`src/rtl/player_pkg.sv`:
```
`default_nettype none
// +--------------------------------------------------------------------------+
// | player_pkg : shared states, cell encoding and default widths             |
// | Revision   : 1.0                                                         |
// +--------------------------------------------------------------------------+
package player_pkg;

  typedef enum logic [2:0] {
    S_IDLE      = 3'd0,
    S_WAIT_TICK = 3'd1,
    S_PLAN      = 3'd2,
    S_PROBE_XY  = 3'd3,
    S_PROBE_X   = 3'd4,
    S_PROBE_Y   = 3'd5,
    S_COMMIT    = 3'd6,
    S_DONE      = 3'd7
  } state_t;

  localparam logic [2:0] GRID_EMPTY = 3'd0;

  localparam int DEF_X_W        = 14;
  localparam int DEF_Y_W        = 13;
  localparam int DEF_ANG_W      = 8;
  localparam int DEF_CELL_SHIFT = 8;
  localparam int DEF_TURN_STEP  = 10;
  localparam int DEF_TICK_W     = 20;
  localparam int DEF_GRID_LAT   = 1;

endpackage
`default_nettype wire

```
`src/rtl/player_mover_if.sv`:
```
`default_nettype none
// +--------------------------------------------------------------------------+
// | player_mover_if : pose, keyboard, direction and grid-probe signals       |
// | Revision        : 1.0                                                    |
// +--------------------------------------------------------------------------+
interface player_mover_if
  import player_pkg::*;
#(
  parameter int X_W        = DEF_X_W,
  parameter int Y_W        = DEF_Y_W,
  parameter int ANG_W      = DEF_ANG_W,
  parameter int CELL_SHIFT = DEF_CELL_SHIFT
);

  logic                        start;
  logic                        done;
  logic                        turn_right;
  logic                        turn_left;
  logic                        move_forward;
  logic                        move_backward;
  logic signed [X_W:0]         dir_x;
  logic signed [Y_W:0]         dir_y;
  logic [X_W-1:0]              cur_pos_x;
  logic [Y_W-1:0]              cur_pos_y;
  logic [ANG_W-1:0]            cur_angle;
  logic [X_W-1:0]              next_pos_x;
  logic [Y_W-1:0]              next_pos_y;
  logic [ANG_W-1:0]            next_angle;
  logic [X_W-CELL_SHIFT-1:0]   grid_x;
  logic [Y_W-CELL_SHIFT-1:0]   grid_y;
  logic [2:0]                  grid_out;

  modport master (
    output start, turn_right, turn_left, move_forward, move_backward,
    output dir_x, dir_y, cur_pos_x, cur_pos_y, cur_angle, grid_out,
    input  done, next_pos_x, next_pos_y, next_angle, grid_x, grid_y
  );

  modport slave (
    input  start, turn_right, turn_left, move_forward, move_backward,
    input  dir_x, dir_y, cur_pos_x, cur_pos_y, cur_angle, grid_out,
    output done, next_pos_x, next_pos_y, next_angle, grid_x, grid_y
  );

endinterface
`default_nettype wire

```
`src/rtl/grid_probe.sv`:
```
`default_nettype none
// +--------------------------------------------------------------------------+
// | grid_probe : registers a cell address and flags when grid_out is valid   |
// | Revision   : 1.0                                                         |
// +--------------------------------------------------------------------------+
module grid_probe
  import player_pkg::*;
#(
  parameter int GX_W     = 6,
  parameter int GY_W     = 5,
  parameter int GRID_LAT = DEF_GRID_LAT
) (
  input  wire logic            clock,
  input  wire logic            reset,
  input  wire logic            i_req,
  input  wire logic [GX_W-1:0] i_addr_x,
  input  wire logic [GY_W-1:0] i_addr_y,
  input  wire logic [2:0]      i_grid_out,
  output logic      [GX_W-1:0] o_grid_x,
  output logic      [GY_W-1:0] o_grid_y,
  output logic                 o_probe_done,
  output logic                 o_probe_free
);

  localparam int CNT_W = $clog2(GRID_LAT + 1);

  logic [GX_W-1:0]  r_grid_x;
  logic [GY_W-1:0]  r_grid_y;
  logic [CNT_W-1:0] r_cnt;
  logic             r_busy;

  // The address lands on the request edge; the last count cycle is the one
  // whose closing edge sees a valid grid_out.
  always_ff @(posedge clock) begin
    if (reset) begin
      r_grid_x <= '0;
      r_grid_y <= '0;
      r_cnt    <= '0;
      r_busy   <= 1'b0;
    end else if (i_req) begin
      r_grid_x <= i_addr_x;
      r_grid_y <= i_addr_y;
      r_cnt    <= CNT_W'(GRID_LAT);
      r_busy   <= 1'b1;
    end else if (r_busy) begin
      r_cnt <= r_cnt - 1'b1;
      if (r_cnt == CNT_W'(1)) begin
        r_busy <= 1'b0;
      end
    end
  end

  assign o_grid_x     = r_grid_x;
  assign o_grid_y     = r_grid_y;
  assign o_probe_done = r_busy && (r_cnt == CNT_W'(1));
  assign o_probe_free = (i_grid_out == GRID_EMPTY);

endmodule
`default_nettype wire

```
`src/rtl/player_mover.sv`:
```
`default_nettype none
// +--------------------------------------------------------------------------+
// | player_mover : per-tick turn, move, collision probe and pose commit      |
// | Revision     : 1.0                                                       |
// +--------------------------------------------------------------------------+
module player_mover
  import player_pkg::*;
#(
  parameter int X_W        = DEF_X_W,
  parameter int Y_W        = DEF_Y_W,
  parameter int ANG_W      = DEF_ANG_W,
  parameter int CELL_SHIFT = DEF_CELL_SHIFT,
  parameter int TURN_STEP  = DEF_TURN_STEP,
  parameter int TICK_W     = DEF_TICK_W,
  parameter int GRID_LAT   = DEF_GRID_LAT
) (
  input  wire logic     clock,
  input  wire logic     reset,
  player_mover_if.slave bus
);

  localparam int               GX_W   = X_W - CELL_SHIFT;
  localparam int               GY_W   = Y_W - CELL_SHIFT;
  localparam logic [ANG_W-1:0] C_TURN = ANG_W'(TURN_STEP);

  state_t           r_state;
  logic [TICK_W-1:0] r_tick;
  logic [X_W-1:0]   r_cur_x;
  logic [Y_W-1:0]   r_cur_y;
  logic [X_W-1:0]   r_tx;
  logic [Y_W-1:0]   r_ty;
  logic [ANG_W-1:0] r_ta;
  logic             r_oor_x;
  logic             r_oor_y;
  logic             r_zero_x;
  logic             r_zero_y;
  logic             r_acc_x;
  logic             r_acc_y;
  logic             r_req;
  logic             r_done;
  logic [X_W-1:0]   r_next_x;
  logic [Y_W-1:0]   r_next_y;
  logic [ANG_W-1:0] r_next_ang;

  logic             w_fwd;
  logic             w_bwd;
  logic             w_tr;
  logic             w_tl;
  logic [X_W+1:0]   w_base_x;
  logic [Y_W+1:0]   w_base_y;
  logic [X_W+1:0]   w_dx;
  logic [Y_W+1:0]   w_dy;
  logic [X_W+1:0]   w_tx;
  logic [Y_W+1:0]   w_ty;
  logic [ANG_W-1:0] w_ta;
  logic [GX_W-1:0]  w_addr_x;
  logic [GY_W-1:0]  w_addr_y;
  logic             w_probe_done;
  logic             w_probe_free;

  assign w_fwd = bus.move_forward & ~bus.move_backward;
  assign w_bwd = bus.move_backward & ~bus.move_forward;
  assign w_tr  = bus.turn_right & ~bus.turn_left;
  assign w_tl  = bus.turn_left & ~bus.turn_right;

  // Two guard bits: the top one catches underflow, the next one overflow.
  assign w_base_x = {2'b00, bus.cur_pos_x};
  assign w_base_y = {2'b00, bus.cur_pos_y};
  assign w_dx     = {bus.dir_x[X_W], bus.dir_x};
  assign w_dy     = {bus.dir_y[Y_W], bus.dir_y};

  assign w_tx = w_fwd ? (w_base_x + w_dx) : (w_bwd ? (w_base_x - w_dx) : w_base_x);
  assign w_ty = w_fwd ? (w_base_y + w_dy) : (w_bwd ? (w_base_y - w_dy) : w_base_y);
  assign w_ta = w_tr ? (bus.cur_angle + C_TURN)
              : (w_tl ? (bus.cur_angle - C_TURN) : bus.cur_angle);

  assign w_addr_x = (r_state == S_PROBE_Y) ? r_cur_x[X_W-1:CELL_SHIFT] : r_tx[X_W-1:CELL_SHIFT];
  assign w_addr_y = (r_state == S_PROBE_X) ? r_cur_y[Y_W-1:CELL_SHIFT] : r_ty[Y_W-1:CELL_SHIFT];

  grid_probe #(
    .GX_W     (GX_W),
    .GY_W     (GY_W),
    .GRID_LAT (GRID_LAT)
  ) u_probe (
    .clock        (clock),
    .reset        (reset),
    .i_req        (r_req),
    .i_addr_x     (w_addr_x),
    .i_addr_y     (w_addr_y),
    .i_grid_out   (bus.grid_out),
    .o_grid_x     (bus.grid_x),
    .o_grid_y     (bus.grid_y),
    .o_probe_done (w_probe_done),
    .o_probe_free (w_probe_free)
  );

  always_ff @(posedge clock) begin
    if (reset) begin
      r_state    <= S_IDLE;
      r_tick     <= '0;
      r_cur_x    <= '0;
      r_cur_y    <= '0;
      r_tx       <= '0;
      r_ty       <= '0;
      r_ta       <= '0;
      r_oor_x    <= 1'b0;
      r_oor_y    <= 1'b0;
      r_zero_x   <= 1'b0;
      r_zero_y   <= 1'b0;
      r_acc_x    <= 1'b0;
      r_acc_y    <= 1'b0;
      r_req      <= 1'b0;
      r_done     <= 1'b0;
      r_next_x   <= bus.cur_pos_x;
      r_next_y   <= bus.cur_pos_y;
      r_next_ang <= bus.cur_angle;
    end else begin
      r_tick <= r_tick + 1'b1;
      r_done <= 1'b0;
      r_req  <= 1'b0;
      case (r_state)
        S_IDLE: begin
          if (bus.start) begin
            r_state <= S_WAIT_TICK;
          end
        end
        S_WAIT_TICK: begin
          if (r_tick == '0) begin
            r_state <= S_PLAN;
          end
        end
        S_PLAN: begin
          r_cur_x  <= bus.cur_pos_x;
          r_cur_y  <= bus.cur_pos_y;
          r_tx     <= w_tx[X_W-1:0];
          r_ty     <= w_ty[Y_W-1:0];
          r_ta     <= w_ta;
          r_oor_x  <= w_tx[X_W+1] | w_tx[X_W];
          r_oor_y  <= w_ty[Y_W+1] | w_ty[Y_W];
          r_zero_x <= (bus.dir_x == '0);
          r_zero_y <= (bus.dir_y == '0);
          r_acc_x  <= 1'b0;
          r_acc_y  <= 1'b0;
          if (w_fwd || w_bwd) begin
            r_req   <= 1'b1;
            r_state <= S_PROBE_XY;
          end else begin
            r_state <= S_COMMIT;
          end
        end
        S_PROBE_XY: begin
          if (w_probe_done) begin
            if (w_probe_free && !r_oor_x && !r_oor_y) begin
              r_acc_x <= 1'b1;
              r_acc_y <= 1'b1;
              r_state <= S_COMMIT;
            end else begin
              r_req   <= 1'b1;
              r_state <= S_PROBE_X;
            end
          end
        end
        S_PROBE_X: begin
          if (w_probe_done) begin
            r_acc_x <= r_zero_x | (w_probe_free & ~r_oor_x);
            r_req   <= 1'b1;
            r_state <= S_PROBE_Y;
          end
        end
        S_PROBE_Y: begin
          if (w_probe_done) begin
            r_acc_y <= r_zero_y | (w_probe_free & ~r_oor_y);
            r_state <= S_COMMIT;
          end
        end
        S_COMMIT: begin
          r_next_x   <= r_acc_x ? r_tx : r_cur_x;
          r_next_y   <= r_acc_y ? r_ty : r_cur_y;
          r_next_ang <= r_ta;
          r_done     <= 1'b1;
          r_state    <= S_DONE;
        end
        S_DONE: begin
          r_state <= S_IDLE;
        end
        default: begin
          r_state <= S_IDLE;
        end
      endcase
    end
  end

  assign bus.done       = r_done;
  assign bus.next_pos_x = r_next_x;
  assign bus.next_pos_y = r_next_y;
  assign bus.next_angle = r_next_ang;

endmodule
`default_nettype wire

```
`src/flat_wrapper.sv`:
```
// flat-port wrapper written by rule: the top's interface ports become plain ports
module player_mover_flat import player_pkg::*;
#(
  parameter int X_W        = DEF_X_W,
  parameter int Y_W        = DEF_Y_W,
  parameter int ANG_W      = DEF_ANG_W,
  parameter int CELL_SHIFT = DEF_CELL_SHIFT,
  parameter int TURN_STEP  = DEF_TURN_STEP,
  parameter int TICK_W     = DEF_TICK_W,
  parameter int GRID_LAT   = DEF_GRID_LAT
)
  (clock, reset, bus_start, bus_turn_right, bus_turn_left, bus_move_forward, bus_move_backward, bus_dir_x, bus_dir_y, bus_cur_pos_x, bus_cur_pos_y, bus_cur_angle, bus_grid_out, bus_done, bus_next_pos_x, bus_next_pos_y, bus_next_angle, bus_grid_x, bus_grid_y);
  player_mover_if #(.X_W(X_W), .Y_W(Y_W), .ANG_W(ANG_W), .CELL_SHIFT(CELL_SHIFT)) bus_i ();
  input  wire logic clock;
  input  wire logic reset;
  input wire logic [$bits(bus_i.start)-1:0] bus_start;
  input wire logic [$bits(bus_i.turn_right)-1:0] bus_turn_right;
  input wire logic [$bits(bus_i.turn_left)-1:0] bus_turn_left;
  input wire logic [$bits(bus_i.move_forward)-1:0] bus_move_forward;
  input wire logic [$bits(bus_i.move_backward)-1:0] bus_move_backward;
  input wire logic [$bits(bus_i.dir_x)-1:0] bus_dir_x;
  input wire logic [$bits(bus_i.dir_y)-1:0] bus_dir_y;
  input wire logic [$bits(bus_i.cur_pos_x)-1:0] bus_cur_pos_x;
  input wire logic [$bits(bus_i.cur_pos_y)-1:0] bus_cur_pos_y;
  input wire logic [$bits(bus_i.cur_angle)-1:0] bus_cur_angle;
  input wire logic [$bits(bus_i.grid_out)-1:0] bus_grid_out;
  output wire logic [$bits(bus_i.done)-1:0] bus_done;
  output wire logic [$bits(bus_i.next_pos_x)-1:0] bus_next_pos_x;
  output wire logic [$bits(bus_i.next_pos_y)-1:0] bus_next_pos_y;
  output wire logic [$bits(bus_i.next_angle)-1:0] bus_next_angle;
  output wire logic [$bits(bus_i.grid_x)-1:0] bus_grid_x;
  output wire logic [$bits(bus_i.grid_y)-1:0] bus_grid_y;
  assign bus_i.start = bus_start;
  assign bus_i.turn_right = bus_turn_right;
  assign bus_i.turn_left = bus_turn_left;
  assign bus_i.move_forward = bus_move_forward;
  assign bus_i.move_backward = bus_move_backward;
  assign bus_i.dir_x = bus_dir_x;
  assign bus_i.dir_y = bus_dir_y;
  assign bus_i.cur_pos_x = bus_cur_pos_x;
  assign bus_i.cur_pos_y = bus_cur_pos_y;
  assign bus_i.cur_angle = bus_cur_angle;
  assign bus_i.grid_out = bus_grid_out;
  assign bus_done = bus_i.done;
  assign bus_next_pos_x = bus_i.next_pos_x;
  assign bus_next_pos_y = bus_i.next_pos_y;
  assign bus_next_angle = bus_i.next_angle;
  assign bus_grid_x = bus_i.grid_x;
  assign bus_grid_y = bus_i.grid_y;
  player_mover #(.X_W(X_W), .Y_W(Y_W), .ANG_W(ANG_W), .CELL_SHIFT(CELL_SHIFT), .TURN_STEP(TURN_STEP), .TICK_W(TICK_W), .GRID_LAT(GRID_LAT)) u_core (.clock(clock), .reset(reset), .bus(bus_i));
endmodule
```
`config.mk`:
```
export PLATFORM = asap7
export DESIGN_NAME = player_mover_flat
export DESIGN_NICKNAME = d
export VERILOG_FILES = /design/src/rtl/player_pkg.sv /design/src/rtl/player_mover_if.sv /design/src/rtl/grid_probe.sv /design/src/rtl/player_mover.sv /design/src/flat_wrapper.sv
export SDC_FILE = /design/constraint.sdc
export NUM_CORES = 1
export LEC_CHECK = 0
export BUFFER_PORTS_ARGS = -buffer_cell BUFx2_ASAP7_75t_R
export CORE_UTILIZATION = 38
export CORNER = TC
export CTS_BUF_LIST = BUFx16f_ASAP7_75t_R
export DETAILED_ROUTE_END_ITERATION = 6
export SETUP_SLACK_MARGIN = 40.0
export SLEW_MARGIN = 20
export SYNTH_ARGS = -nofsm -noshare
export SYNTH_HDL_FRONTEND = slang
export SYNTH_SLANG_ARGS = --single-unit
```
`constraint.sdc`:
```
# times in ps, capacitances in fF
create_clock -name clock -period 545 [get_ports clock]
set_input_delay 81.75 -clock clock [delete_from_list [all_inputs] [get_ports clock]]
set_output_delay 81.75 -clock clock [all_outputs]
set_load 2 [all_outputs]
```
`asap7_excerpts/config.mk`:
```
# From asap7/config.mk (excerpt)
# A value set with ?= is a default, which the design's own settings replace.
export DONT_USE_CELLS          = *x1p*_ASAP7* *xp*_ASAP7*
export DONT_USE_CELLS          += SDF* ICG*
export PLACE_DENSITY ?= 0.60
export MIN_ROUTING_LAYER       ?= M2
export MIN_CLK_ROUTING_LAYER   ?= M4
export MAX_ROUTING_LAYER       ?= M7
```
`asap7_excerpts/tech.lef`:
```
# From asap7/lef/asap7_tech_1x_201209.lef (excerpt)
LAYER M1
  TYPE ROUTING ;
  DIRECTION VERTICAL ;
  PITCH 0.036 ;
  WIDTH 0.018 ;
END M1
LAYER M2
  TYPE ROUTING ;
  DIRECTION HORIZONTAL ;
  WIDTH 0.018 ;
  PITCH 0.045 0.036 ;
END M2
LAYER M3
  TYPE ROUTING ;
  DIRECTION VERTICAL ;
  PITCH 0.036 ;
  WIDTH 0.018 ;
END M3
LAYER M4
  TYPE ROUTING ;
  DIRECTION HORIZONTAL ;
  PITCH 0.048 ;
  WIDTH 0.024 ;
END M4
LAYER M5
  TYPE ROUTING ;
  DIRECTION VERTICAL ;
  PITCH 0.048 ;
  WIDTH 0.024 ;
END M5
LAYER M6
  TYPE ROUTING ;
  DIRECTION HORIZONTAL ;
  PITCH 0.064 ;
  WIDTH 0.032 ;
END M6
LAYER M7
  TYPE ROUTING ;
  DIRECTION VERTICAL ;
  PITCH 0.064 ;
  WIDTH 0.032 ;
  TYPE ROUTING ;
  DIRECTION VERTICAL ;
END M7
# From asap7/lef/asap7sc7p5t_28_R_1x_220121a.lef (excerpt)
SITE asap7sc7p5t
  CLASS CORE ;
  SIZE 0.054 BY 0.270 ;
END asap7sc7p5t
```
`asap7_excerpts/setRC.tcl`:
```
# From asap7/setRC.tcl (excerpt)
# kohm/um and fF/um, for estimates until the routed wires are extracted.
set_layer_rc -layer M2 -resistance 4.62311E-02 -capacitance 1.84542E-01
set_layer_rc -layer M3 -resistance 3.63251E-02 -capacitance 1.53955E-01
set_layer_rc -layer M4 -resistance 2.03083E-02 -capacitance 1.89434E-01
set_layer_rc -layer M5 -resistance 1.93005E-02 -capacitance 1.71593E-01
set_layer_rc -layer M6 -resistance 1.18619E-02 -capacitance 1.76146E-01
set_layer_rc -layer M7 -resistance 1.25311E-02 -capacitance 1.47030E-01
set_wire_rc -signal -resistance 3.23151E-02 -capacitance 1.73323E-01
set_wire_rc -clock -resistance 5.13971E-02 -capacitance 1.44549E-01
```
`asap7_excerpts/cells.lib`:
```
/* An excerpt, not the whole library; the values are those that the flow read. It holds, for a
   selection of cell families, the type with the most total area after synthesis (run 1). Some cells
   of the worst setup path after layout (run 1) are included. Some of that path's arcs have their
   delay table, with only the index points near the path's slews and loads. Of an arc's conditions,
   only those that set its delay on the path are kept. The other tables are samples, cut to their
   first index points. Units and nominal conditions, the same in each file, are given once.
   Everything else is left out. */
/* asap7/lib/NLDM/asap7sc7p5t_AO_RVT_TT_nldm_211120.lib.gz */
library (asap7sc7p5t_AO_RVT_TT_nldm_211120) {
  delay_model : table_lookup;
  capacitive_load_unit (1,ff);
  leakage_power_unit : "1pW";
  time_unit : "1ps";
  voltage_unit : "1V";
  nom_temperature : 25;
  nom_voltage : 0.7;
  operating_conditions (PVT_0P7V_25C) {
    process : 1;
    temperature : 25;
    voltage : 0.7;
  }
  cell (AO21x1_ASAP7_75t_R) {
    area : 0.08748;
    leakage_power () {
      value : 121.333;
    }
    pin (Y) {
      direction : output;
      function : "(A1 * A2) + (B)";
    }
    pin (A1) {
      direction : input;
      capacitance : 0.556025;
    }
    pin (A2) {
      direction : input;
      capacitance : 0.57002;
    }
    pin (B) {
      direction : input;
      capacitance : 0.570737;
    }
  }
}
/* asap7/lib/NLDM/asap7sc7p5t_OA_RVT_TT_nldm_211120.lib.gz */
library (asap7sc7p5t_OA_RVT_TT_nldm_211120) {
  cell (OA211x2_ASAP7_75t_R) {
    area : 0.11664;
    leakage_power () {
      value : 158.446;
    }
    pin (Y) {
      direction : output;
      function : "(A1 * B * C) + (A2 * B * C)";
    }
    pin (A1) {
      direction : input;
      capacitance : 0.488092;
    }
    pin (A2) {
      direction : input;
      capacitance : 0.516908;
    }
    pin (B) {
      direction : input;
      capacitance : 0.393812;
    }
    pin (C) {
      direction : input;
      capacitance : 0.404454;
    }
  }
}
/* asap7/lib/NLDM/asap7sc7p5t_SEQ_RVT_TT_nldm_220123.lib */
library (asap7sc7p5t_SEQ_RVT_TT_nldm_220123) {
  lu_table_template (delay_template_7x7) {
    variable_1 : input_net_transition;
    variable_2 : total_output_net_capacitance;
  }
  power_lut_template (passive_power_template_7x1) {
    variable_1 : input_transition_time;
  }
  cell (DFFHQNx1_ASAP7_75t_R) {
    area : 0.2916;
    leakage_power () {
      value : 229.737;
    }
    pin (QN) {
      direction : output;
      function : "IQN";
      timing () {
        related_pin : "CLK";
        timing_sense : non_unate;
        timing_type : rising_edge;
        cell_fall (delay_template_7x7) {
          index_1 ("5, 10, 20");
          index_2 ("2.88, 5.76, 11.52");
          values ( \
            "58.9449, 71.3712, 92.0028", \
            "60.6831, 73.1098, 93.7363", \
            "63.9543, 76.3841, 97.0178" \
          );
        }
      }
    }
    pin (CLK) {
      direction : input;
      capacitance : 0.474736;
      internal_power () {
        when : "(!D * !QN)";
        fall_power (passive_power_template_7x1) {
          index_1 ("5, 10");
          values ( \
            "0.573837, 0.570405" \
          );
        }
      }
    }
    pin (D) {
      direction : input;
      capacitance : 0.558822;
    }
    ff (IQN,IQNN) {
      clocked_on : "CLK";
      next_state : "!D";
    }
  }
}
/* asap7/lib/NLDM/asap7sc7p5t_SIMPLE_RVT_TT_nldm_211120.lib.gz */
library (asap7sc7p5t_SIMPLE_RVT_TT_nldm_211120) {
  lu_table_template (delay_template_7x7_x1) {
    variable_1 : input_net_transition;
    variable_2 : total_output_net_capacitance;
  }
  cell (AND2x4_ASAP7_75t_R) {
    area : 0.1458;
    pin (Y) {
      direction : output;
      function : "(A * B)";
      timing () {
        related_pin : "B";
        timing_sense : positive_unate;
        timing_type : combinational;
        cell_rise (delay_template_7x7_x1) {
          index_1 ("20, 40");
          index_2 ("2.88, 5.76");
          values ( \
            "23.3771, 26.9482", \
            "28.2726, 31.9331" \
          );
        }
      }
    }
    pin (A) {
      direction : input;
      capacitance : 1.02282;
    }
    pin (B) {
      direction : input;
      capacitance : 0.986417;
    }
  }
  cell (NOR2x2_ASAP7_75t_R) {
    area : 0.1458;
    pin (Y) {
      direction : output;
      function : "(!A * !B)";
      timing () {
        related_pin : "B";
        timing_sense : negative_unate;
        timing_type : combinational;
        cell_rise (delay_template_7x7_x1) {
          index_1 ("10, 20");
          index_2 ("1.44, 2.88, 5.76");
          values ( \
            "9.89096, 12.8734, 18.6496", \
            "12.4282, 16.01, 21.7877" \
          );
        }
      }
    }
    pin (A) {
      direction : input;
      capacitance : 1.93079;
    }
    pin (B) {
      direction : input;
      capacitance : 2.05083;
    }
  }
  cell (OR5x1_ASAP7_75t_R) {
    area : 0.11664;
    pin (Y) {
      direction : output;
      function : "(A) + (B) + (C) + (D) + (E)";
      timing () {
        related_pin : "A";
        timing_sense : positive_unate;
        timing_type : combinational;
        cell_fall (delay_template_7x7_x1) {
          index_1 ("40, 80, 160");
          index_2 ("1.44, 2.88, 5.76, 11.52");
          values ( \
            "49.4377, 56.6735, 68.7139, 89.2753", \
            "58.7202, 66.1094, 78.1715, 98.5103", \
            "72.0429, 79.4528, 91.5553, 112.456" \
          );
        }
      }
    }
    pin (A) {
      direction : input;
      capacitance : 0.516661;
    }
    pin (B) {
      direction : input;
      capacitance : 0.469667;
    }
    pin (C) {
      direction : input;
      capacitance : 0.468006;
    }
    pin (D) {
      direction : input;
      capacitance : 0.468636;
    }
    pin (E) {
      direction : input;
      capacitance : 0.505944;
    }
  }
  cell (XNOR2x1_ASAP7_75t_R) {
    area : 0.17496;
    pin (Y) {
      direction : output;
      function : "(A * B) + (!A * !B)";
      timing () {
        related_pin : "B";
        timing_sense : positive_unate;
        timing_type : combinational;
        when : "A";
        cell_rise (delay_template_7x7_x1) {
          index_1 ("5, 10, 20");
          index_2 ("0.72, 1.44");
          values ( \
            "19.3658, 21.4455", \
            "20.511, 22.589", \
            "22.8288, 24.8575" \
          );
        }
      }
    }
    pin (A) {
      direction : input;
      capacitance : 1.51956;
    }
    pin (B) {
      direction : input;
      capacitance : 1.51635;
    }
  }
  cell (XNOR2x2_ASAP7_75t_R) {
    area : 0.16038;
    leakage_power () {
      value : 236.537;
    }
    pin (Y) {
      direction : output;
      function : "(A * B) + (!A * !B)";
    }
    pin (A) {
      direction : input;
      capacitance : 0.972655;
    }
    pin (B) {
      direction : input;
      capacitance : 0.940348;
    }
  }
}
```
[After elaboration in Yosys (flattened, before gate mapping)]
Cells that the tools add are included.
Cells by class
  add/sub/neg operators: 8
  eq/ne operators: 13
  muxes and demuxes: 41
  bitwise logic cells: 16
  reductions and logical operators: 18
Operator list (count)
  $mux 14: 3
  $mux 13: 3
  $mux 16: 2
  $mux 8: 4
  $mux 15: 2
  $pmux 3 s8: 1
  $add 20x1->20 const B: 1
  $logic_not 20->1: 1
  $mux 3: 6
  $add 15x15->16: 1
  $sub 15x15->16: 1
  $add 14x14->15: 1
  $logic_not 15->1: 1
  $sub 14x14->15: 1
  $logic_not 14->1: 1
  $mux 1: 14
  $eq 3x3->1 const B: 4
  $pmux 1 s3: 3
  $add 8x4->8 const B: 1
  $ne 2x2->1 const B: 4
  $reduce_and 4->1: 2
  $sub 8x4->8 const B: 1
  $and 1x1->1: 6
  $eq 3x2->1 const B: 2
  15 further kinds: 30
Storage, ports and cells
  flip-flop bits (word level): 141
  bits of input ports: 74
  output and inout port bits: 47

[Logic depth before layout (Yosys ltp)]
Gate-level depths: netlist (run 1).
  depth after elaboration: 6
  gate-level depth with buffers: 11

[Cells and area by module]
A second synthesis (run 1) with hierarchy kept.
Second synthesis, totals
  cell total of the unflattened synthesis: 1179
  area total of the unflattened synthesis: 143.423 µm²
By module, submodules not included
  player_mover: instances 1, cells an instance 1109, area each 135.113 µm²
  grid_probe: instances 1, cells an instance 70, area each 8.311 µm²

[Worst setup path before layout (run 1)]
No wires, ideal clock.
  kind: register to register
  start point: register u_core.r_tick[0]
  end point: register u_core.r_tick[19]
  arrival time: 417.5 ps
  setup slack: 112.7 ps
  stages on the path, launching flop included: 10
  buffers on the path: 0
  path through: DFFHQNx1 OR5x1 OR3x1 OR3x1 OR5x1 OR5x1 OR2x2 NOR2x2 XNOR2x1 AND2x4
Between the ends
  longest elaborated chain between the ends: 1
Ends and longest elaborated chain
  start: declaration: line player_mover.sv:27  | logic [TICK_W-1:0] r_tick;
  start signal: assignment: line player_mover.sv:118  | r_tick <= r_tick + 1'b1;
  $add 20x1->20: line player_mover.sv:118
Every way passes these cells.
A chain may end at the register's enable or synchronous reset.

[Worst setup path after layout (run 1)]
Ends and elaborated chain as after synthesis.

[Use of the excerpt's cells after synthesis (run 1)]
Cells by type
  DFFHQNx1: count 141, area 41.116 µm²
  OA211x2: count 79, area 9.215 µm²
  XNOR2x2: count 51, area 8.179 µm²
  AO21x1: count 88, area 7.698 µm²
  OR5x1: count 7, area 0.816 µm²
  XNOR2x1: count 1, area 0.175 µm²
  AND2x4: count 1, area 0.146 µm²
  NOR2x2: count 1, area 0.146 µm²
  types not in the excerpt (31): count 784, area 74.839 µm²
  all cells: count 1153, area 142.330 µm²

[Slew, load and delay along the final worst setup path (run 1)]
With extracted wires. A load is pins plus wire; the timer also models wire resistance, so a delay can differ from the table's value at that load.
Start of the path
  kind: register to register
  clock arrival at the launching flip-flop: 57.8 ps
Arc by arc
  DFFHQNx1: pins CLK -> QN, transitions rise -> fall, input wire delay 0.0 ps, input slew 11.2 ps, output load 4.70 fF, arc delay 68.7 ps, arrival at the output 126.5 ps
  OR5x1: pins A -> Y, transitions fall -> fall, input wire delay 0.4 ps, input slew 49.1 ps, output load 3.26 fF, arc delay 60.3 ps, arrival at the output 187.2 ps
  OR3x1: pins C -> Y, transitions fall -> fall, input wire delay 0.2 ps, input slew 35.2 ps, output load 3.47 fF, arc delay 45.5 ps, arrival at the output 232.9 ps
  OR3x1: pins C -> Y, transitions fall -> fall, input wire delay 0.3 ps, input slew 31.5 ps, output load 4.03 fF, arc delay 46.7 ps, arrival at the output 280.0 ps
  OR5x1: pins E -> Y, transitions fall -> fall, input wire delay 0.4 ps, input slew 35.6 ps, output load 4.10 fF, arc delay 67.5 ps, arrival at the output 347.9 ps
  OR5x1: pins E -> Y, transitions fall -> fall, input wire delay 0.6 ps, input slew 42.0 ps, output load 1.69 fF, arc delay 57.6 ps, arrival at the output 406.1 ps
  OR2x2: pins B -> Y, transitions fall -> fall, input wire delay 0.2 ps, input slew 23.8 ps, output load 3.25 fF, arc delay 32.5 ps, arrival at the output 438.7 ps
  NOR2x2: pins B -> Y, transitions fall -> rise, input wire delay 0.2 ps, input slew 17.9 ps, output load 2.25 fF, arc delay 13.8 ps, arrival at the output 452.8 ps
  XNOR2x1: pins B -> Y, transitions rise -> rise, input wire delay 0.2 ps, input slew 19.6 ps, output load 1.06 fF, arc delay 23.7 ps, arrival at the output 476.6 ps
  AND2x4: pins B -> Y, transitions rise -> rise, input wire delay 0.1 ps, input slew 22.3 ps, output load 0.60 fF, arc delay 21.1 ps, arrival at the output 497.8 ps
End of the path
  arrival time: 497.9 ps
  required time: 589.7 ps
  setup slack: 91.9 ps

==> flow_metrics.py, run 1 <==
metrics = {
    "power": {
        "ir_drop_mv": 3.093,
        "p_comb_share_pct": 32.3,
        "power.internal_uw": 889.5,
        "clockPowerShare_pct": 32.6,
        "seqPwrFrac_pct": 35.0,
        "p_per_area_mw_per_mm2": 8125,
        "switching_share_pct": 30.81,
        "p_leak_uw": 0.1383,
        "p_switching_uw": 396.1,
    },
    "setup_path": {
        "crit_path_end_kind": "flop",
        "required_ps": 590,
        "cp_slowest_cell": "DFFHQNx1",
        "critical_path_class": "flop to flop",
        "path_common_cell": "OR5x1",
        "slowest_delay_ps": 69,
        "cp_max_fo": 6,
        "cp_cell_sequence": "OR5x1 -> OR3x1 -> OR3x1 -> OR5x1 -> OR5x1 -> OR2x2 -> NOR2x2 -> XNOR2x1 -> AND2x4",
        "critical_path_arrival_ps": 498,
        "start_kind": "flop",
    },
    "drt": {
        "vias": 10700,
        "antenna_left": 0,
        "routed_via_density": 7.775,
        "wirelength_mm": 3.319,
        "avgRoutedWirePerCell_um": 2.412,
        "initialDrtViolationCount": 285,
        "first_pass_iters": 4,
        "drcViolationCount": 0,
    },
    "worst_hold_path": {
        "hold_class": "primary input to flop",
    },
    "flow_run": {
        "maxCapViolCount": 0,
    },
    "cts": {
        "cts_root_buf": "BUFx16f",
        "clk_pin_slew_ps": 12,
        "cts_setup_buffers": 0,
        "ctsResizeCount": 0,
        "cts_tree": "built",
        "cts_hold_buffers": 0,
        "htreeDepth": 4,
        "clk_path_buf_depth": 2,
        "cts_sinks": 141,
        "cts_buffers": 17,
        "worstSkewPairLatency_ps": 62,
    },
    "die": {
        "die_w_um": 21.35,
        "coreArea_um2": 369.6,
        "fp-row-count": 71,
        "io_pins": 121,
        "start_util_pct": 38.51,
        "die_h_um": 21.35,
        "die-area_um2": 456.0,
    },
    "logic_synthesis": {
        "seq_area_frac_synth_pct": 28.89,
        "synth_comb_area_leader": "compound AO/OA/AOI/OAI gates",
        "synthCells": 1153,
        "synth-simple-area-share_pct": 20.12,
        "synthAdderAreaFrac_pct": 3.985,
        "synth-xor-area-share_pct": 9.250,
        "async_flop_share_pct": 0,
        "ys_ff_latch": 141,
        "synth-main-ff-cell": "DFFHQNx1",
        "yosys.area.top_type": "DFFHQNx1",
        "syn-cell-area_um2": 142.3,
        "synth_compound_area_share_pct": 28.67,
        "yosysUniqueCellTypes": 39,
        "yosysWarnings": 1,
        "synthTopCellsByArea": "DFFHQNx1, OA211x2, XNOR2x2, AO21x1, INVx1",
        "avgSynthCellArea_um2": 0.1234,
        "netlist.area_leader.share_pct": 28.89,
        "synth_fp_nets": 1231,
    },
    "sta": {
        "post-route-period-util_pct": 83.14,
        "slew_viol_final": 0,
        "worst_slew_pin_slew_ps": 195.8,
        "max_slew_margin_pct": 38.83,
        "rsz0062_at_grt": "false",
        "fmax_mhz": 2207,
        "setup_viol": 0,
        "finalClockSkew_ps": 8.198,
        "hold_violations": 0,
        "fin_crit_ps": 453.1,
        "finalSetupTns_ps": 0,
    },
    "layout": {
        "area_growth_pct": 11.18,
        "fill_cells": 1848,
        "final_cell_mix": "INVx1, DFFHQNx1, BUFx2",
        "fin_area_um2": 158.2,
        "drive_gt1_share_pct": 44.25,
        "seqCellArea_um2": 41.12,
        "multi_input_area_um2": 88.28,
        "postLayoutCoreUtil_pct": 42.82,
        "n_antenna_cell": 0,
        "nets": 1299,
        "final_common_cell": "INVx1",
    },
    "grt": {
        "grt_util_all_layers_pct": 8.629,
        "grt_pass1_wl_mm": 5.029,
        "grt_start_max_net_pins": 91,
        "grt_pass1_vias": 9250,
        "grt_remaining_overflow": 0,
    },
    "place": {
        "place_congestion": 0.5661,
        "port_buffers": 120,
        "dpl_cell_area_um2": 150.3,
        "dp_hpwl_mm": 2.417,
    },
    "status": {
        "status": "finished, final reports clean",
    },
}
==> kinds of logic after synthesis <==
| kind of cell | Yosys count |
|---|---|
| fa+ha+maj | 41 |
| buf+inv | 241 |
| compound gates | 334 |
| simple gates | 314 |
| xor+xnor | 82 |
| flops | 141 |
==> metrics by stage <==
step / hold WS, ps / setup WS (ps) / cells / power [uW]
final: 51.90 / 91.89 / 1376 / 1286
after global routing: 49.62 / 80.45 / 1376 / 1322
after CTS: 49.82 / 94.19 / 1374 / 1286
after detailed placement: 61.48 / 90.63 / 1342 / 870.1
after global placement: 60.97 / 96.60 / 1339 / 863.4
after floorplan: 58.08 / 112.7 / 1153 / 811.5
==> synth_stat cells, drive strengths merged, types with 34 or more instances <==
master,n
AND2,69
AND3,34
AO21,88
AO222,36
BUF,82
DFFHQN,141
INV,159
MAJ,37
NAND2,64
NOR2,44
OA211,79
OR2,37
XNOR2,52
==> worst max-delay path: cells and delay by family, from the launching register on <==
kind	cells	cell delay, ps
DFF	1	69
xor gates and xnor gates	1	24
and+or+nand+nor	8	345
==> routing by layer <==
layer / vias up / global-route usage, % / wire, um
M3: 566 / 15.86 / 1488
M4: 73 / 2.047 / 283
M2: 5897 / 22.43 / 1476
M6: 0 / 0 / 0
M5: 0 / 1.803 / 71
M1: 4162 / - / -
M7: - / 0 / 0
==> final cells by class <==
type                            instances  share of cell area, %
Timing Repair Buffer                  131                  6.395
Sequential cell                       141                  25.98
Clock buffer                           21                  4.257
Clock inverter                         11                 0.5528
Tap cell                              142                  2.617
Multi-Input combinational cell        771                  55.79
Inverter                              159                  4.404
==> path summary, 6_finish.rpt <==
check,startpoint,to,slack (ps),cells past startpoint
min reg2reg,u_core.r_tick[15],u_core.r_tick[15],61,1
min,bus_cur_angle[7],u_core.bus.next_angle[7],52,2
max,u_core.r_tick[0],u_core.r_tick[19],92,9
max reg2reg,u_core.r_tick[0],u_core.r_tick[19],92,9
==> sequential cells by signal (all words and copies together) (netlist names), 3 cells and up <==
| name | cells |
|---|---|
| u_core.r_state | 3 |
| u_core.u_probe.o_grid_y | 5 |
| u_core.u_probe.o_grid_x | 6 |
| u_core.r_tick | 20 |
| u_core.bus.next_pos_y | 13 |
| u_core.r_cur_y | 13 |
| u_core.r_tx | 14 |
| u_core.r_ty | 13 |
| u_core.bus.next_angle | 8 |
| u_core.r_ta | 8 |
| u_core.bus.next_pos_x | 14 |
| u_core.r_cur_x | 14 |
==> power groups by stage <==
stage / clock, uW / combinational, uW / sequential (uW)
final: 420 / 416 / 450
after global routing: 433 / 437 / 453
after CTS: 423 / 409 / 455
after detailed placement: 0 / 407 / 463
after global placement: 0 / 396 / 468
after floorplan: 0 / 366 / 445
(Power assumes the default switching activity.)
==> inputs of run 2 (changes only) <==
--- a/config.mk
+++ b/config.mk
@@ -5,6 +5,7 @@
 export SDC_FILE = /design/constraint.sdc
 export NUM_CORES = 1
 export LEC_CHECK = 0
+export ABC_AREA = 1
 export BUFFER_PORTS_ARGS = -buffer_cell BUFx2_ASAP7_75t_R
 export CORE_UTILIZATION = 38
 export CORNER = TC
==> constraint.sdc (replaced) <==
# times in ps, capacitances in fF
create_clock -name clock -period 390 [get_ports clock]
set_input_delay 58.5 -clock clock [delete_from_list [all_inputs] [get_ports clock]]
set_output_delay 58.5 -clock clock [all_outputs]
set_load 2 [all_outputs]
==> flow_metrics.py, run 2 <==
metrics = {
    "die": {
        "die_h_um": 22.55,
        "start_util_pct": 38.62,
        "die_w_um": 22.55,
        "coreArea_um2": 415.5,
        "fp-row-count": 75,
        "die-area_um2": 508.5,
        "io_pins": 121,
    },
    "logic_synthesis": {
        "yosys.area.top_type": "DFFHQNx1",
        "async_flop_share_pct": 0,
        "avgSynthCellArea_um2": 0.1132,
        "yosysUniqueCellTypes": 44,
        "synth.most_common_cell": "INVx1",
        "synthTopCellsByArea": "DFFHQNx1, AOI21x1, NAND2x1, NOR2x1, AO21x1",
        "netlist_top_cells_count": "INVx1, NAND2x1, DFFHQNx1",
        "synth-main-ff-cell": "DFFHQNx1",
        "synth_fp_nets": 1496,
        "ys_ff_latch": 141,
        "netlist.area_leader.share_pct": 25.62,
        "synthCells": 1418,
        "yosysWarnings": 1,
        "syn-cell-area_um2": 160.5,
        "seq_area_frac_synth_pct": 25.62,
    },
    "drt": {
        "drcViolationCount": 0,
        "wirelength_mm": 3.707,
        "routed_via_density": 7.174,
        "vias": 11950,
        "avgRoutedWirePerCell_um": 2.225,
        "first_pass_iters": 3,
        "antenna_left": 0,
        "initialDrtViolationCount": 215,
    },
    "worst_hold_path": {
        "hold_class": "primary input to flop",
    },
    "layout": {
        "area_growth_pct": 9.939,
        "stdcell_count": 1666,
        "nets": 1582,
        "largest_register": "u_core.r_tick",
        "largest_reg_flops": 20,
        "final_common_cell": "INVx1",
        "n_antenna_cell": 0,
        "drive_gt1_share_pct": 27.04,
        "final_cell_mix": "INVx1, NAND2x1, DFFHQNx1",
    },
    "grt": {
        "grt_util_all_layers_pct": 8.935,
        "grt_pass1_vias": 10670,
        "grt_pass1_wl_mm": 5.739,
        "grt_start_max_net_pins": 77,
        "grt_remaining_overflow": 0,
    },
    "power": {
        "p_per_area_mw_per_mm2": 10730,
        "ir_drop_mv": 5.088,
        "p_leak_uw": 0.1457,
    },
    "sta": {
        "rsz0062_at_grt": "false",
        "worst_slew_pin_slew_ps": 192.9,
        "max_slew_margin_pct": 39.71,
        "fin_crit_ps": 310.2,
        "finalSetupTns_ps": 0,
        "fmax_mhz": 3224,
        "whs_ps": 21.14,
        "post-route-period-util_pct": 79.53,
        "slew_viol_final": 0,
        "setup_viol": 0,
        "hold_violations": 0,
        "finalClockSkew_ps": 8.223,
    },
    "cts": {
        "htreeDepth": 4,
        "ctsResizeCount": 0,
        "cts_setup_buffers": 0,
        "cts_root_buf": "BUFx16f",
        "clk_path_buf_depth": 2,
        "cts_tree": "built",
        "worstSkewPairLatency_ps": 62,
        "cts_hold_buffers": 0,
        "clk_pin_slew_ps": 13,
        "cts_sinks": 141,
        "cts_buffers": 17,
    },
    "setup_path": {
        "cp_max_fo": 50,
        "critical_path_class": "flop to flop",
        "critical_path_arrival_ps": 349,
        "start_kind": "flop",
        "required_ps": 429,
        "crit_path_end_kind": "flop",
    },
    "status": {
        "status": "finished, final reports clean",
    },
    "place": {
        "place_congestion": 0.5567,
        "port_buffers": 120,
        "place_inst": 1635,
        "dp_hpwl_mm": 2.923,
    },
    "flow_run": {
        "maxCapViolCount": 0,
    },
}
run 2: changes by cell type in the layout (fill, tap and decap cells not counted), sizes merged, moves of 62 or more:
cell | previous run | this run
NOR2 | 44 | 129
OA211 | 79 | 17
AOI21 | 8 | 133
INV | 170 | 245
OAI21 | 15 | 89
NAND2 | 64 | 147
run 2: cell type report:
type                            count  area, um^2
Sequential cell                   141       41.12
Clock buffer                       20       6.415
Multi-Input combinational cell    971       102.7
Timing Repair Buffer              139       10.64
Tap cell                          150       4.374
Clock inverter                     11      0.7436
Fill cell                        2176       239.1
Inverter                          234       10.41
run 2: worst max-delay path: stages (launching register included):
cell	delay (ps)
DFFHQNx1	73
INVx2	20
NOR2x1	30
NAND2x1	30
BUFx6f	47
OA21x2	34
OR4x1	40
AOI21x1	13
run 2: routing by layer:
layer  track usage (%)  routed length [um]  vias up
M7                   0                   0        -
M6                   0                   0        0
M5               1.847                  82        0
M4               2.413                 310       86
M3               16.17                1649      544
M2               23.25                1665     6519
M1                   -                   -     4803
run 2: logic make-up after synthesis:
| group | Yosys count | share of synthesized area, % |
|---|---|---|
| XOR/XNOR | 60 | 6.005 |
| adder cells (fa/ha/maj) | 7 | 0.7541 |
| AND/OR/NAND/NOR | 394 | 22.57 |
| flip-flops | 141 | 25.62 |
| AO/OA/AOI/OAI | 510 | 34.69 |
| buffers and inverters | 306 | 10.37 |
run 2: metrics by stage:
| stage | cell area (um^2) | setup slack [ps] | util, % | total power (uW) |
|---|---|---|---|---|
| 6_report | 176.4 | 79.81 | 42.46 | 1894 |
| 5_1_grt | 176.4 | 65.29 | 42.46 | 1957 |
| 4_1_cts | 176.4 | 79.97 | 42.46 | 1902 |
| 3_5_place_dp | 169.3 | 52.87 | 40.74 | 1348 |
| 3_3_place_gp | 169.3 | 55.84 | 40.74 | 1344 |
| 2_1_floorplan | 160.5 | 87.36 | - | 1245 |
run 2: worst paths after layout:
kind	slack [ps]	endpoint	cells past startpoint	start
worst max register to register	80	u_core.r_acc_x	7	u_core.r_state[2]
worst min register to register	61	u_core.r_cur_x[13]	1	u_core.r_cur_x[13]
worst max-delay path	80	u_core.r_acc_x	7	u_core.r_state[2]
worst min-delay path	21	u_core.bus.next_angle[5]	2	bus_cur_angle[5]
run 2: report_power, final:
| group | switching [uW] | internal (uW) |
|---|---|---|
| clock | 200 | 358 |
| sequential | 60.9 | 588 |
| combinational | 393 | 294 |
==> inputs of run 3 (changes only) <==
==> constraint.sdc (replaced) <==
# times in ps, capacitances in fF
create_clock -name clock -period 290 [get_ports clock]
set_input_delay 43.5 -clock clock [delete_from_list [all_inputs] [get_ports clock]]
set_output_delay 43.5 -clock clock [all_outputs]
set_load 2 [all_outputs]
==> flow_metrics.py, run 3 (same netlist as run 2, synthesis figures left out) <==
metrics = {
    "status": {
        "status": "finished, final reports clean",
    },
    "setup_path": {
        "start_kind": "flop",
        "rr_endpoint": "u_core.r_tick[18]",
        "cp_cell_sequence": "OR3x2 -> OR4x2 -> NOR2x2 -> BUFx6f -> NAND3x2 -> AOI21x1 -> OA21x2",
        "critical_path_arrival_ps": 302,
        "rr_worst_depth": 7,
        "cp_max_fo": 5,
        "required_ps": 339,
        "r2r_slack_ps": 37,
        "cp_slowest_cell": "OR4x2",
        "rr_startpoint": "u_core.r_tick[0]",
        "crit_path_end_kind": "flop",
        "startpoint": "u_core.r_tick[0]",
        "slowest_delay_ps": 53,
        "critical_path_class": "flop to flop",
    },
    "sta": {
        "post-route-period-util_pct": 87.31,
        "whs_ps": 7.076,
        "slew_viol_final": 0,
        "fin_crit_ps": 253.2,
        "setup_viol": 0,
        "finalSetupTns_ps": 0,
        "finalClockSkew_ps": 7.583,
        "max_slew_margin_pct": 50.47,
        "worst_slew_pin_slew_ps": 158.5,
        "rsz0062_at_grt": "true",
        "fmax_mhz": 3949,
        "hold_violations": 0,
    },
    "layout": {
        "postLayoutCoreUtil_pct": 45.13,
        "largest_register": "u_core.r_tick",
        "nets": 1675,
        "drive_gt1_share_pct": 32.73,
        "final_cell_mix": "INVx1, DFFHQNx1, NAND2x1",
        "area_growth_pct": 16.86,
        "fill_cells": 2211,
        "final_common_cell": "INVx1",
        "largest_reg_flops": 20,
        "n_antenna_cell": 0,
    },
    "place": {
        "place_congestion": 0.5839,
        "port_buffers": 120,
        "dp_hpwl_mm": 3.059,
    },
    "cts": {
        "htreeDepth": 4,
        "cts_buffers": 17,
        "cts_root_buf": "BUFx16f",
        "cts_tree": "built",
        "cts_sinks": 141,
        "clk_path_buf_depth": 2,
        "cts_hold_buffers": 0,
        "worstSkewPairLatency_ps": 63,
        "clk_pin_slew_ps": 12,
    },
    "drt": {
        "initialDrtViolationCount": 183,
        "routed_via_density": 7.075,
        "vias": 12450,
        "antenna_left": 0,
        "first_pass_iters": 4,
        "drcViolationCount": 0,
        "avgRoutedWirePerCell_um": 2.206,
        "wirelength_mm": 3.883,
    },
    "power": {
        "ir_drop_mv": 8.161,
        "finalPower_uw": 2645,
        "p_leak_uw": 0.1647,
        "p_per_area_mw_per_mm2": 14100,
    },
    "die": {
        "die-area_um2": 508.5,
        "start_util_pct": 38.62,
        "io_pins": 121,
        "die_h_um": 22.55,
        "die_w_um": 22.55,
        "fp-row-count": 75,
        "coreArea_um2": 415.5,
    },
    "grt": {
        "grt_pass1_vias": 11200,
        "grt_remaining_overflow": 0,
        "grt_start_max_net_pins": 77,
        "grt_util_all_layers_pct": 9.281,
        "grt_pass1_wl_mm": 5.971,
    },
    "worst_hold_path": {
        "hold_depth": 2,
        "hold_class": "primary input to flop",
        "min_to": "u_core.bus.next_angle[5]",
        "hp-start": "bus_cur_angle[5]",
    },
    "flow_run": {
        "maxCapViolCount": 0,
    },
}
-- run 3: changes by cell type in the layout (fill, tap and decap cells not counted), sizes merged --
cell | previous run | this run
BUF | 159 | 251
INV | 245 | 247
-- run 3: worst max-delay path: cells and delay by family (launching register included) --
kind / cells / cell delay (ps)
compound gates: 2 / 41
buf+inv: 1 / 21
flops: 1 / 52
simple gates: 4 / 128
-- run 3: timing repair --
| action | CTS | global route |
|---|---|---|
| endpoints found under the setup margin | 73 | 72 |
| hold endpoints to repair | 0 | 0 |
| setup buffers | 17 | 15 |
| pin swaps | 8 | 20 |
| gates cloned | 1 | 1 |
| gates resized for setup | 20 | 17 |
-- run 3: report_power, final --
group          switching [uW]  internal, uW  total (uW)
Sequential               72.8           791         864
Clock                     261           456         718
Combinational             577           485        1060
Total                     911          1730        2640
-- run 3: area by class of cell --
class | count | area [um^2] | share of cell area [%]
Multi-Input combinational cell | 971 | 104.1 | 55.48
Sequential cell | 141 | 41.14 | 21.94
Clock buffer | 19 | 6.094 | 3.250
Inverter | 234 | 10.77 | 5.745
Timing Repair Buffer | 232 | 20.37 | 10.86
Tap cell | 150 | 4.374 | 2.332
Clock inverter | 13 | 0.7290 | 0.3887
-- run 3: worst max-delay path by stage --
| stage | cells past startpoint | end | slack (ps) |
|---|---|---|---|
| 2_1_floorplan | 10 | u_core.r_tx[8] | 17 |
| 3_3_place_gp | 11 | u_core.r_tx[8] | -5 |
| 3_5_place_dp | 11 | u_core.r_tx[8] | -6 |
| 4_1_cts | 8 | u_core.r_acc_x | 33 |
| 5_1_grt | 7 | u_core.r_tick[18] | 28 |
| 6_report | 7 | u_core.r_tick[18] | 37 |
-- run 3: through the flow --
stage | cells | cell area (um^2) | worst slack, ps
floorplan | 1418 | 162.5 | 17.34
global placement | 1694 | 175.9 | -5.271
detailed placement | 1694 | 175.9 | -6.498
CTS | 1744 | 185.2 | 32.61
global route | 1760 | 187.5 | 27.61
finish | 1760 | 187.5 | 36.79
-- run 3: layer usage --
layer  part of all wire [%]  vias to the layer above  track usage (%)  wire [um]
M1                        -                     4991                -          -
M2                       44                     6839            23.35       1694
M3                       46                      528            17.70       1798
M4                      7.8                       94            2.146        301
M5                      2.3                        0            2.006         88
M6                        0                        0                0          0
M7                        0                        -                0          0
